===== src/rtl/cpu_mem_bridge.sv =====
// cpu_mem_bridge: bus stage behind the 65CE02 core. Captures the core's
// look-ahead bus outputs and steers each access either to on-chip fast memory
// (1-cycle synchronous read) or to a slow external region reached over a
// level req/ack handshake with minimum wait states and a timeout.
module cpu_mem_bridge #(
    parameter logic [15:0] SLOW_BASE   = 16'hD000,
    parameter logic [15:0] SLOW_MASK   = 16'hF000,
    parameter int unsigned WAIT_STATES = 2,
    parameter int unsigned TIMEOUT     = 255
) (
    input  logic        clk,
    input  logic        reset,
    input  logic [15:0] cpu_address_next,
    input  logic        cpu_write_next,
    input  logic [7:0]  cpu_data_o_next,
    output logic        cpu_ready,
    output logic [7:0]  cpu_data_i,
    output logic [15:0] fm_addr,
    output logic        fm_we,
    output logic [7:0]  fm_wdata,
    input  logic [7:0]  fm_rdata,
    output logic        sb_req,
    output logic        sb_we,
    output logic [15:0] sb_addr,
    output logic [7:0]  sb_wdata,
    input  logic [7:0]  sb_rdata,
    input  logic        sb_ack,
    output logic        bus_timeout
);

    typedef enum logic [1:0] {
        S_IDLE = 2'd0,
        S_WAIT = 2'd1,
        S_DONE = 2'd2
    } state_t;

    localparam logic [3:0] WCNT_INIT = 4'(WAIT_STATES);
    localparam logic [7:0] TCNT_LAST = 8'(TIMEOUT - 1);

    state_t      state;
    state_t      state_next;

    logic [3:0]  wcnt;
    logic [3:0]  wcnt_next;
    logic [7:0]  tcnt;
    logic [7:0]  tcnt_next;
    logic        ack_clear;
    logic        ack_clear_next;
    logic [7:0]  rd_latch;
    logic [7:0]  rd_latch_next;
    logic        txn_slow;
    logic        txn_slow_next;
    logic        sb_req_next;
    logic        sb_we_next;
    logic [15:0] sb_addr_next;
    logic [7:0]  sb_wdata_next;
    logic        bus_timeout_next;

    logic        next_slow;
    logic        ack_accept;
    logic        timeout_hit;

    // Address decode of the look-ahead address: does the coming cycle target the slow region?
    always_comb begin
        next_slow = ((cpu_address_next & SLOW_MASK) == SLOW_BASE);
    end

    // Core-facing outputs and fast-memory port; ready depends on registered state only.
    always_comb begin
        cpu_ready  = (state != S_WAIT);
        cpu_data_i = ((state == S_DONE) && txn_slow) ? rd_latch : fm_rdata;
        fm_addr    = cpu_address_next;
        fm_wdata   = cpu_data_o_next;
        fm_we      = cpu_write_next & cpu_ready & ~next_slow;
    end

    // Next-state and next-register logic for the capture / wait / done sequence.
    always_comb begin
        state_next       = state;
        wcnt_next        = wcnt;
        tcnt_next        = tcnt;
        ack_clear_next   = ack_clear;
        rd_latch_next    = rd_latch;
        txn_slow_next    = txn_slow;
        sb_req_next      = sb_req;
        sb_we_next       = sb_we;
        sb_addr_next     = sb_addr;
        sb_wdata_next    = sb_wdata;
        bus_timeout_next = 1'b0;
        ack_accept       = 1'b0;
        timeout_hit      = 1'b0;

        case (state)
            S_IDLE, S_DONE: begin
                txn_slow_next = next_slow;
                if (next_slow) begin
                    state_next     = S_WAIT;
                    sb_req_next    = 1'b1;
                    sb_we_next     = cpu_write_next;
                    sb_addr_next   = cpu_address_next;
                    sb_wdata_next  = cpu_data_o_next;
                    wcnt_next      = WCNT_INIT;
                    tcnt_next      = 8'd0;
                    ack_clear_next = ~sb_ack;
                end else begin
                    state_next = S_IDLE;
                end
            end

            S_WAIT: begin
                ack_accept  = sb_ack & ack_clear & (wcnt == 4'd0);
                timeout_hit = (tcnt == TCNT_LAST);
                if (ack_accept) begin
                    rd_latch_next = sb_rdata;
                    sb_req_next   = 1'b0;
                    state_next    = S_DONE;
                end else if (timeout_hit) begin
                    rd_latch_next    = 8'hFF;
                    sb_req_next      = 1'b0;
                    state_next       = S_DONE;
                    bus_timeout_next = 1'b1;
                end else begin
                    tcnt_next = tcnt + 8'd1;
                    if (!ack_clear && sb_ack) begin
                        wcnt_next = (wcnt > 4'd1) ? (wcnt - 4'd1) : 4'd1;
                    end else begin
                        wcnt_next = (wcnt != 4'd0) ? (wcnt - 4'd1) : 4'd0;
                    end
                    if (!sb_ack) begin
                        ack_clear_next = 1'b1;
                    end
                end
            end

            default: begin
                state_next = S_IDLE;
            end
        endcase
    end

    // State register; reset abandons any outstanding slow transaction.
    always_ff @(posedge clk or negedge reset) begin
        if (!reset) begin
            state <= S_IDLE;
        end else begin
            state <= state_next;
        end
    end

    // Handshake, counter and data registers.
    always_ff @(posedge clk or negedge reset) begin
        if (!reset) begin
            wcnt        <= 4'd0;
            tcnt        <= 8'd0;
            ack_clear   <= 1'b0;
            rd_latch    <= 8'd0;
            txn_slow    <= 1'b0;
            sb_req      <= 1'b0;
            sb_we       <= 1'b0;
            sb_addr     <= 16'd0;
            sb_wdata    <= 8'd0;
            bus_timeout <= 1'b0;
        end else begin
            wcnt        <= wcnt_next;
            tcnt        <= tcnt_next;
            ack_clear   <= ack_clear_next;
            rd_latch    <= rd_latch_next;
            txn_slow    <= txn_slow_next;
            sb_req      <= sb_req_next;
            sb_we       <= sb_we_next;
            sb_addr     <= sb_addr_next;
            sb_wdata    <= sb_wdata_next;
            bus_timeout <= bus_timeout_next;
        end
    end

endmodule


===== config.mk =====
export PLATFORM = ihp-sg13g2
export DESIGN_NAME = cpu_mem_bridge
export DESIGN_NICKNAME = d
export VERILOG_FILES = /design/src/rtl/cpu_mem_bridge.sv
export SDC_FILE = /design/constraint.sdc
export NUM_CORES = 1
export LEC_CHECK = 0
export BUFFER_PORTS_ARGS = -buffer_cell sg13g2_buf_2
export CAP_MARGIN = 10
export CORE_ASPECT_RATIO = 0.5
export CORE_MARGIN = 35
export CORE_UTILIZATION = 50
export CTS_BUF_LIST = sg13g2_buf_8
export CTS_CLUSTER_DIAMETER = 40
export CTS_CLUSTER_SIZE = 8
export DETAILED_ROUTE_END_ITERATION = 16
export GPL_ROUTABILITY_DRIVEN = 0
export PLACE_DENSITY = 0.82
export RECOVER_POWER = 25
export SETUP_SLACK_MARGIN = 0.3
export SYNTH_ARGS = -nofsm -noshare
export SYNTH_HDL_FRONTEND = slang
export SYNTH_SLANG_ARGS = --single-unit

===== constraint.sdc =====
create_clock -name clk -period 3.1 [get_ports clk]
set_input_delay 0.155 -clock clk [delete_from_list [all_inputs] [get_ports clk]]
set_output_delay 0.155 -clock clk [all_outputs]
set_load 0.02 [all_outputs]

After elaboration in Yosys (flattened, before gate mapping). Cells that the tools add are included.

Add/sub/neg operators: 2. Order comparisons: 1. Eq/ne operators: 10. Multiplexer cells: 30. Bitwise gates (word level): 6. Reduce and logical (&&, ||, !) cells: 14.

Operator list (number): $mux W8 (6); $mux W4 (6); $pmux W8 S2 (1); $mux W1 (11); $add A8 B1 Y8 const B (1); $eq A8 B8 Y1 const B (1); $ne A2 B2 Y1 const B (4); $pmux W4 S2 (1); $reduce_and A5 Y1 (1); $and A1 B1 Y1 (4); $eq A4 B4 Y1 const B (1); $gt A4 B1 Y1 const B (1); $logic_not A4 Y1 (1); $mux W2 (2); $pmux W1 S2 (2); $pmux W2 S2 (1); $reduce_and A2 Y1 (2); $reduce_and A4 Y1 (1); $reduce_bool A2 Y1 (2); $reduce_bool A4 Y1 (1); $sub A4 B1 Y4 const B (1); $ne A3 B3 Y1 const B (1); $reduce_and A3 Y1 (1); $eq A2 B1 Y1 const B (1); other kinds (7) (9).

Register bits: 51. Logic and storage cells: 74.

Logic depth before layout (Yosys ltp). Gate-level depths: netlist of the first run.

Depth after elaboration: 6. Gate-level depth with buffers: 7.

Worst setup path after synthesis of the first run. OpenSTA, ideal clock, no wires.

Path kind: register to register. From: register wcnt[2]. To: register sb_req. Setup time: 0.119 ns. Arrival: 0.899 ns. Required time: 2.981 ns. Slack: 2.082 ns. Stages on the path, launching flop included: 7. Path buffers: 2. Period minus slack after synthesis: 1.018 ns. Cells stage by stage: dfrbpq_1 nor4_2 and2_1 buf_8 o21ai_1 buf_4 a21o_1.

Longest elaborated chain between the ends: 4. Elaborated cells between the ends (all ways): 6. Those cells by class: eq/ne: 1; mux: 2; bitwise: 1; reduce/logical: 2.

Ends and longest elaborated chain: from (decl) (line 43) `logic [3:0] wcnt;`; from (signal assigned) (line 164) `wcnt <= wcnt_next;`; $logic_not A4 Y1 * (line 111) `ack_accept = sb_ack & ack_clear & (wcnt == 4'd0);`; $and A1 B1 Y1 * (line 111); $ne A3 B3 Y1 (no source line) / $mux W1 (equally long branches); $reduce_and A3 Y1 (no source line) / $pmux W1 S2 (equally long branches); to (signal assigned) (line 169) `sb_req <= sb_req_next;`; to (decl) (line 22) `output logic sb_req,`.

Mark *: on every way between the ends. The rest lies on a longest branch, timed or not. A chain may end at the register's enable or synchronous reset.

Worst setup path in the final report of the first run.
From: register wcnt[2]. To: register rd_latch[6].

Longest elaborated chain between the ends: 4. Elaborated cells between the ends (all ways): 5. Those cells by class: mux: 1; bitwise: 1; reduce/logical: 3.

Ends and longest elaborated chain: $logic_not A4 Y1 * (line 111); $and A1 B1 Y1 * (line 111); $reduce_bool A2 Y1 (no source line); $reduce_and A2 Y1 (no source line); to (signal assigned) (line 167) `rd_latch <= rd_latch_next;`; to (decl) (line 49) `logic [7:0] rd_latch;`.

Marks and branches as above.

==> impl_metrics.tcl, run 1 <==
set metrics [dict create \
    worstSetupStartpointType "flop" \
    synth-seq-cells 51 \
    dp.cells 326 \
    dp.final_hpwl_um 9258 \
    clock_path_buffers 2 \
    wl_metal4_um 319 \
    r2r-start "wcnt[2]$_DFFE_PN0P_" \
    grt_pass1_wl_um 15580 \
    worstHoldPathCells 3 \
    grt_remaining_overflow 0 \
    fin_crit_sh_pct 42.53 \
    die_h_um 136.4 \
    hold_viol_final 0 \
    fin_nets 381 \
    cts_buffers 9 \
    syn_to_final_growth_pct 21.84 \
    slew_violations 0 \
    crit_buf_inv 1 \
    peakVddDrop_mv 3.357 \
    synthCells 240 \
    cp_cell_sequence "nor4_2, and2_1, o21ai_1, buf_1, a22oi_1" \
    outcome "finished, final reports clean" \
    antenna_left 0 \
    floorplan.core_area_um2 8012 \
    drive_gt1_share_pct 28.24 \
    track_usage_pct 5.220 \
    slowest_stage "nor4_2" \
    synthSimpleGateAreaFrac_pct 15.33 \
    crit_fanout 8 \
    reg2reg_setup_slack_ns 1.78 \
    metal3WireLength_um 4522 \
    max_slew_margin_pct 90.49 \
    seq_area_frac_synth_pct 56.74 \
    hp-class "in2reg" \
    hold_path_startpoint "sb_rdata[7]" \
    rr_worst_depth 5 \
    rsz0062_at_grt "no" \
    clkSinkCount 51 \
    grt_max_degree 9 \
    setup_tns_ns 0 \
    critPathMaxStageDelay_ns 0.25 \
    cts_setup_buffers 0 \
    io_pins 105 \
    antenna_cells 0 \
    final_core_util_pct 66.96 \
    tightest_slew_ns 0.2384 \
    leakage_nw 198.3 \
    required_ns 3.13 \
    root_buffer "buf_8" \
    clock_skew_ns 0.002316 \
    muxShareOfSynthArea_pct 9.477 \
    pwr_density_cell_nw_per_um2 425.1 \
    drv_cap 0 \
    seq_area_um2 2498 \
    fin_crit_ns 1.319 \
    fmax_ghz 0.7584 \
    cts.clk_slew.worst_paths_ns 0.03 \
    wl_per_cell_um 31.99 \
    syn_area_um2 4404 \
    viasPerCell 5.882 \
    fin_hold_ws_ns 0.1446 \
    wl_metal2_um 6034 \
    synth_xor_area_share_pct 0 \
    tapCellCount 0 \
    fanout_violations 0 \
    die_w_um 202.7 \
    finalSetupViolations 0 \
    drt-initial-drc-count 147 \
    setup.worst_path.start "wcnt[2]$_DFFE_PN0P_" \
    cts_tree "built" \
    setup.worst_path.class "reg2reg" \
    arrival_ns 1.35 \
    vias 2000 \
    fp.dieArea_um2 27640 \
    synthDistinctLibCells 30 \
    grt_pass1_vias 2071 \
    final_cell_mix "79 x buf_2, 51 x dfrbpq_1, 42 x buf_1" \
    rows 16 \
    synth-compound-area-share_pct 8.688 \
    avgSynthCellArea_um2 18.35 \
    port_buffers 104 \
    min_to "rd_latch[7]$_DFFE_PN0P_" \
    critPathCaptureType "flop" \
    antenna_found_initial 0 \
    cts_resized 0 \
    cts-htree-levels 3 \
    worst_r2r_endpoint "rd_latch[6]$_DFFE_PN0P_" \
    syn-num-nets 284 \
    p_total_mw 2.281 \
    yosys_warnings 1 \
    instances_no_fill 340 \
    drt_pre_antenna_iters 4 \
    initial_core_util_pct 54.96 \
    multi_input_area_um2 1475 \
    synth_comb_area_leader "simple AND/OR/NAND/NOR gates" \
    top_layer "Metal4" \
    final_common_cell "buf_2" \
    hold_buffers 0 \
    n_fill_cell 403 \
    drc 0 \
    crit_family "simple AND/OR/NAND/NOR gates" \
    insertion_delay_ns 0.17 \
    finalWirelength_um 10880 \
]
worst register-to-register path: cells and delay by family, from the launching register on:
family | cells | stage delay [ns]
flops | 1 | 0.23
simple gates | 2 | 0.50
buf+inv | 1 | 0.18
compound gates | 2 | 0.28
cell type report:
cell class / count / share of cell area (%)
clock inverter: 5 / 0.5073
inverter: 23 / 2.435
sequential: 51 / 46.57
timing repair buffer: 121 / 19.04
multi-input combinational: 131 / 27.49
clock buffer: 9 / 3.957
per-layer routing:
layer   GRT usage [%]  vias up
Metal1              -     1033
Metal2          13.61      915
Metal3          7.996       52
Metal4              0        0
Metal5              0        -
flip-flops by register name, indices dropped and copies added (netlist names):
| name | cells |
|---|---|
| rd_latch | 8 |
| tcnt | 8 |
| sb_req | 1 |
| sb_addr | 16 |
| sb_we | 1 |
| wcnt | 4 |
| txn_slow | 1 |
| ack_clear | 1 |
| state | 2 |
| bus_timeout | 1 |
| sb_wdata | 8 |
kinds of logic after synthesis:
logic type / Yosys count
simple gates: 70
buf+inv: 58
flops: 51
compound gates: 38
mux: 23
report_power, final:
part	internal [mW]	total, mW	switching, mW
registers	1.23	1.32	0.0947
clock network	0.218	0.374	0.155
logic	0.249	0.585	0.336
stage by stage:
step                worst slack, ns  area [µm²]
finish                        1.781        5365
floorplan                     2.082        4404
CTS                           1.790        5411
global route                  1.665        5365
detailed placement            1.725        5171
global placement              1.776        5171
worst max path at each step:
stage                              end  slack [ns]  cells past startpoint
2_1_floorplan       sb_req$_DFFE_PN0P_        2.08                      6
3_3_place_gp    sb_addr[8]$_DFFE_PN0P_        1.78                      6
6_report       rd_latch[6]$_DFFE_PN0P_        1.78                      5
5_1_grt                  cpu_data_i[5]        1.66                      6
4_1_cts                  cpu_data_i[0]        1.79                      6
3_5_place_dp    sb_addr[5]$_DFFE_PN0P_        1.72                      6
synth_stat cells:
| library cell | count | area share (%) |
|---|---|---|
| buf_1 | 27 | 4.5 |
| buf_2 | 4 | 0.82 |
| o21ai_1 | 18 | 3.7 |
| nor2b_2 | 1 | 0.29 |
| dfrbpq_1 | 51 | 57 |
| nor3_1 | 3 | 0.62 |
| buf_4 | 3 | 0.99 |
| nand2b_1 | 5 | 1.0 |
| nor2b_1 | 2 | 0.41 |
| or2_1 | 3 | 0.62 |
| or3_2 | 3 | 0.99 |
| and2_1 | 6 | 1.2 |
| buf_8 | 1 | 0.54 |
| nor2_1 | 3 | 0.49 |
| mux2_1 | 23 | 9.5 |
| and3_1 | 1 | 0.29 |
| nand3_1 | 15 | 3.1 |
| nor2_2 | 1 | 0.25 |
| nand4_1 | 4 | 0.99 |
| a21oi_2 | 1 | 0.33 |
| a22oi_1 | 8 | 2.0 |
| inv_4 | 1 | 0.25 |
| inv_1 | 22 | 2.7 |
| nor4_1 | 5 | 1.2 |
| nand2_1 | 14 | 2.3 |
| a21oi_1 | 6 | 1.2 |
| or4_1 | 1 | 0.33 |
| nor4_2 | 1 | 0.49 |
| a21o_1 | 5 | 1.4 |
| and4_1 | 2 | 0.66 |
Note: power is estimated with default switching activity, not from simulation.
==> run 2: changes to the inputs <==
--- a/config.mk
+++ b/config.mk
@@ -9,13 +9,13 @@
 export CAP_MARGIN = 10
 export CORE_ASPECT_RATIO = 0.5
 export CORE_MARGIN = 35
-export CORE_UTILIZATION = 50
+export CORE_UTILIZATION = 46
 export CTS_BUF_LIST = sg13g2_buf_8
 export CTS_CLUSTER_DIAMETER = 40
 export CTS_CLUSTER_SIZE = 8
 export DETAILED_ROUTE_END_ITERATION = 16
 export GPL_ROUTABILITY_DRIVEN = 0
-export PLACE_DENSITY = 0.82
+export PLACE_DENSITY = 0.79
 export RECOVER_POWER = 25
 export SETUP_SLACK_MARGIN = 0.3
 export SYNTH_ARGS = -nofsm -noshare
==> constraint.sdc (replaced) <==
create_clock -name clk -period 1.2 [get_ports clk]
set_input_delay 0.06 -clock clk [delete_from_list [all_inputs] [get_ports clk]]
set_output_delay 0.06 -clock clk [all_outputs]
set_load 0.02 [all_outputs]
==> impl_metrics.tcl, run 2 (synthesis results as in run 1) <==
set metrics [dict create \
    clock_path_buffers 2 \
    fmax_ghz 0.9737 \
    grt_remaining_overflow 0 \
    n_fill_cell 419 \
    grt_pass1_wl_um 16320 \
    vias 2238 \
    syn_to_final_growth_pct 36.30 \
    critPathMaxStageDelay_ns 0.24 \
    wl_per_cell_um 30.95 \
    required_ns 1.26 \
    instances_no_fill 386 \
    wl_metal4_um 450 \
    rows 17 \
    wl_metal2_um 6760 \
    final_common_cell "buf_2" \
    drt_pre_antenna_iters 4 \
    cts_tree "built" \
    antenna_cells 0 \
    worstSetupStartpointType "flop" \
    io_pins 105 \
    cp_cell_sequence "nor4_2, and2_2, o21ai_1, buf_4, a21o_1" \
    clkSinkCount 51 \
    final_cell_mix "91 x buf_2, 61 x buf_1, 41 x dfrbpq_1" \
    root_buffer "buf_8" \
    crit_family "simple AND/OR/NAND/NOR gates" \
    critPathCaptureType "flop" \
    dp.final_hpwl_um 9440 \
    finalWirelength_um 11950 \
    arrival_ns 1.08 \
    viasPerCell 5.798 \
    clock_skew_ns 0.004701 \
    metal3WireLength_um 4703 \
    crit_buf_inv 1 \
    slew_violations 0 \
    grt_max_degree 9 \
    antenna_found_initial 0 \
    drc 0 \
    max_slew_margin_pct 90.39 \
    drt-initial-drc-count 106 \
    tapCellCount 0 \
    pwr_density_cell_nw_per_um2 1062 \
    peakVddDrop_mv 9.801 \
    top_register "sb_addr" \
    hold_viol_final 0 \
    insertion_delay_ns 0.17 \
    die_w_um 208.4 \
    fin_nets 425 \
    fin_crit_ns 1.027 \
    fin_crit_sh_pct 85.59 \
    finalSetupViolations 0 \
    hp-class "in2reg" \
    final_core_util_pct 67.57 \
    antenna_left 0 \
    p_total_mw 6.372 \
    cts_buffers 9 \
    dp.cells 335 \
    port_buffers 104 \
    initial_core_util_pct 49.57 \
    leakage_nw 228.6 \
    slowest_stage "nor4_2" \
    fp.dieArea_um2 29000 \
    hold_buffers 0 \
    setup.worst_path.class "reg2reg" \
    largest_reg_flops 16 \
    floorplan.core_area_um2 8883 \
    grt_pass1_vias 2197 \
    outcome "finished, final reports clean" \
    fanout_violations 0 \
    cts-htree-levels 3 \
    drv_cap 0 \
    rsz0062_at_grt "yes" \
    setup_tns_ns 0 \
    cts.clk_slew.worst_paths_ns 0.03 \
    drive_gt1_share_pct 37.82 \
    track_usage_pct 5.124 \
    crit_fanout 8 \
    tightest_slew_ns 0.2409 \
    die_h_um 139.2 \
]
run 2: what timing repair did:
item,4_1_cts,5_1_grt
endpoints found under the setup margin,51,56
pin swaps,24,20
resized for setup,26,30
setup buffers,22,13
run 2: final cells by class:
| class | instances | area (µm²) | share of cell area, % |
|---|---|---|---|
| flip-flops and latches | 51 | 2517 | 41.93 |
| repair buffers | 165 | 1579 | 26.30 |
| multi-input cells | 131 | 1519 | 25.30 |
| clock buffers | 9 | 212.3 | 3.537 |
| inverters | 23 | 137.9 | 2.297 |
| clock inverters | 7 | 38.10 | 0.6348 |
run 2: stage by stage:
step / instance area (µm²) / hold slack [ns] / setup slack (ns)
floorplan: 4409 / 0.1413 / 0.2103
global placement: 5255 / 0.2268 / 0.1793
detailed placement: 5255 / 0.2295 / 0.1444
CTS: 5770 / 0.04152 / 0.2082
global route: 6002 / 0.04841 / 0.1136
finish: 6002 / 0.05122 / 0.1729
run 2: worst reg2reg max path: stages, from the launching register on:
cell and delay (ns):
dfrbpq_2 0.19, nor4_2 0.24, and2_2 0.19, o21ai_1 0.09, buf_4 0.11, a21o_1 0.11
run 2: final timing paths:
check / start / end / slack [ns] / cells after the start
setup / recovery: wcnt[1]$_DFFE_PN0P_ / sb_req$_DFFE_PN0P_ / 0.17 / 5
hold / removal: sb_ack / ack_clear$_DFFE_PN0P_ / 0.05 / 2
setup reg to reg: wcnt[1]$_DFFE_PN0P_ / sb_req$_DFFE_PN0P_ / 0.17 / 5
hold reg to reg: sb_addr[13]$_DFFE_PN0P_ / sb_addr[13]$_DFFE_PN0P_ / 0.28 / 1
max in group asynchronous: reset / sb_addr[3]$_DFFE_PN0P_ / 0.49 / 3
min in group asynchronous: reset / tcnt[7]$_DFFE_PN0P_ / 0.20 / 1
run 2: layer usage:
metal   vias up  track usage [%]  share of wire, %
Metal1     1122                -                 -
Metal2     1019            13.31                57
Metal3       94            7.724                39
Metal4        3                0               3.8
Metal5        -                0              0.27
run 2: power breakdown:
part / total [mW] / internal [mW] / switching [mW]
Sequential: 3.41 / 3.19 / 0.222
Clock: 0.974 / 0.569 / 0.405
Combinational: 1.99 / 0.959 / 1.03
Total: 6.37 / 4.72 / 1.65
==> run 3: changes to the inputs <==
--- a/config.mk
+++ b/config.mk
@@ -5,17 +5,18 @@
 export SDC_FILE = /design/constraint.sdc
 export NUM_CORES = 1
 export LEC_CHECK = 0
-export BUFFER_PORTS_ARGS = -buffer_cell sg13g2_buf_2
 export CAP_MARGIN = 10
 export CORE_ASPECT_RATIO = 0.5
 export CORE_MARGIN = 35
-export CORE_UTILIZATION = 46
+export CORE_UTILIZATION = 50
 export CTS_BUF_LIST = sg13g2_buf_8
 export CTS_CLUSTER_DIAMETER = 40
 export CTS_CLUSTER_SIZE = 8
 export DETAILED_ROUTE_END_ITERATION = 16
+export DONT_BUFFER_PORTS = 1
 export GPL_ROUTABILITY_DRIVEN = 0
-export PLACE_DENSITY = 0.79
+export HOLD_SLACK_MARGIN = 0.06
+export PLACE_DENSITY = 0.71
 export RECOVER_POWER = 25
 export SETUP_SLACK_MARGIN = 0.3
 export SYNTH_ARGS = -nofsm -noshare
==> impl_metrics.tcl, run 3 (synthesis results as in run 1) <==
set metrics [dict create \
    dp.cells 220 \
    syn_to_final_growth_pct 27.44 \
    insertion_delay_ns 0.17 \
    grt_pass1_wl_um 15000 \
    dp_slack_ns 0.1317 \
    grt_pass1_vias 1982 \
    final_common_cell "dfrbpq_1" \
    antenna_left 0 \
    dp.final_hpwl_um 7234 \
    rr_worst_depth 6 \
    hold_viol_final 16 \
    finalSetupViolations 0 \
    fanout_violations 0 \
    violations "negative hold slack" \
    wl_per_cell_um 35.29 \
    leakage_nw 204.4 \
    cp_cell_sequence "nor2b_2, inv_4, buf_1, nor4_1, nand3_1, o21ai_1" \
    multi_input_area_um2 1544 \
    cts_buffers 9 \
    fp.dieArea_um2 27640 \
    fin_crit_ns 1.073 \
    fin_crit_sh_pct 89.44 \
    instances_no_fill 308 \
    slowest_stage "dfrbpq_2" \
    seq_area_um2 2517 \
    viasPerCell 6.458 \
    pwr_density_cell_nw_per_um2 1101 \
    critPathMaxStageDelay_ns 0.20 \
    cts-htree-levels 3 \
    track_usage_pct 4.920 \
    antenna_cells 0 \
    final_cell_mix "41 x dfrbpq_1, 32 x buf_1, 30 x dlygate4sd3_1" \
    die_w_um 202.7 \
    drt_pre_antenna_iters 4 \
    r2r-start "state[0]$_DFFE_PN0P_" \
    dpl_cell_area_um2 4224 \
    port_buffers 0 \
    vias 1989 \
    top_register "sb_addr" \
    initial_core_util_pct 54.96 \
    clock_skew_ns 0.001711 \
    grt_max_degree 52 \
    final_area_um2 5612 \
    max_slew_margin_pct 88.17 \
    fin_nets 349 \
    cts.clk_slew.worst_paths_ns 0.03 \
    outcome "finished with violations" \
    crit_fanout 6 \
    setup_ws_ns 0.1267 \
    worstSetupStartpointType "flop" \
    critPathCaptureType "flop" \
    drive_gt1_share_pct 22.40 \
    tightest_slew_ns 0.2967 \
    drc 0 \
    antenna_found_initial 0 \
    clkSinkCount 51 \
    root_buffer "buf_8" \
    reg2reg_setup_slack_ns 0.13 \
    n_fill_cell 321 \
    cts_tree "built" \
    peakVddDrop_mv 9.007 \
    hp-class "in2async" \
    die_h_um 136.4 \
    io_pins 105 \
    fin_hold_ws_ns -0.01239 \
    worst_r2r_endpoint "wcnt[2]$_DFFE_PN0P_" \
    setup.worst_path.class "reg2reg" \
    largest_reg_flops 16 \
    hold_buffers 30 \
    rsz0062_at_grt "yes" \
    arrival_ns 1.12 \
    drv_cap 0 \
    setup_tns_ns 0 \
    clock_path_buffers 2 \
    required_ns 1.25 \
    drt-initial-drc-count 100 \
    rows 16 \
    tapCellCount 0 \
    finalWirelength_um 10870 \
    floorplan.core_area_um2 8012 \
    final_core_util_pct 70.04 \
    fmax_ghz 0.9317 \
    slew_violations 0 \
    grt_remaining_overflow 0 \
]
## run 3: cell types whose count changed in the layout (fill, tap and decap cells not counted), sizes merged
cell,previous run,this run
buf,174,68
inv,30,28
dlygate4sd3,0,30
## run 3: how the worst max path moves through the flow
| stage | startpoint | endpoint | slack, ns | depth (start not counted) |
|---|---|---|---|---|
| 3_3_place_gp | wcnt[1]$_DFFE_PN0P_ | sb_req$_DFFE_PN0P_ | 0.16 | 5 |
| 2_1_floorplan | wcnt[1]$_DFFE_PN0P_ | sb_req$_DFFE_PN0P_ | 0.21 | 6 |
| 5_1_grt | state[0]$_DFFE_PN0P_ | wcnt[2]$_DFFE_PN0P_ | 0.03 | 6 |
| 4_1_cts | wcnt[1]$_DFFE_PN0P_ | wcnt[0]$_DFFE_PN0P_ | 0.20 | 5 |
| 3_5_place_dp | wcnt[3]$_DFFE_PN0P_ | rd_latch[3]$_DFFE_PN0P_ | 0.13 | 5 |
| 6_report | state[0]$_DFFE_PN0P_ | wcnt[2]$_DFFE_PN0P_ | 0.13 | 6 |
## run 3: layer usage
metal	routed length (µm)	part of all wire [%]	vias to the layer above	GRT usage [%]
Metal3	4899	45	66	8.179
Metal5	0	0	-	0
Metal2	5676	52	953	11.97
Metal1	-	-	970	-
Metal4	294	2.7	0	0
## run 3: area by class of cell
cell class                 instances  share of cell area [%]
sequential                        51                   44.84
multi-input combinational        131                   27.51
timing repair buffer              89                   20.95
clock buffer                       9                   3.783
inverter                          23                   2.425
clock inverter                     5                  0.4850
## run 3: power breakdown
group | internal [mW] | switching (mW)
Sequential | 3.20 | 0.501
Combinational | 0.826 | 0.681
Clock | 0.564 | 0.412
## run 3: stage by stage
stage / power, mW / hold slack (ns)
4_1_cts: 5.884 / 0.002765
3_5_place_dp: 4.599 / 0.1201
2_1_floorplan: 4.348 / 0.1413
6_report: 6.180 / -0.01239
3_3_place_gp: 4.551 / 0.1201
5_1_grt: 6.441 / 0.002818
## run 3: worst max-delay path: cells and delay by family (launching register included)
family | cells | cell delay, ns
AND/OR/NAND/NOR | 3 | 0.50
flip-flops | 1 | 0.20
buffers and inverters | 2 | 0.18
AO/OA/AOI/OAI | 1 | 0.06
## run 3: timing repair
action | in CTS | in global routing
pin swaps | 11 | 27
hold endpoints to repair | 72 | 51
gates resized for setup | 30 | 28
setup buffers | 30 | 14
setup endpoints to repair | 55 | 48
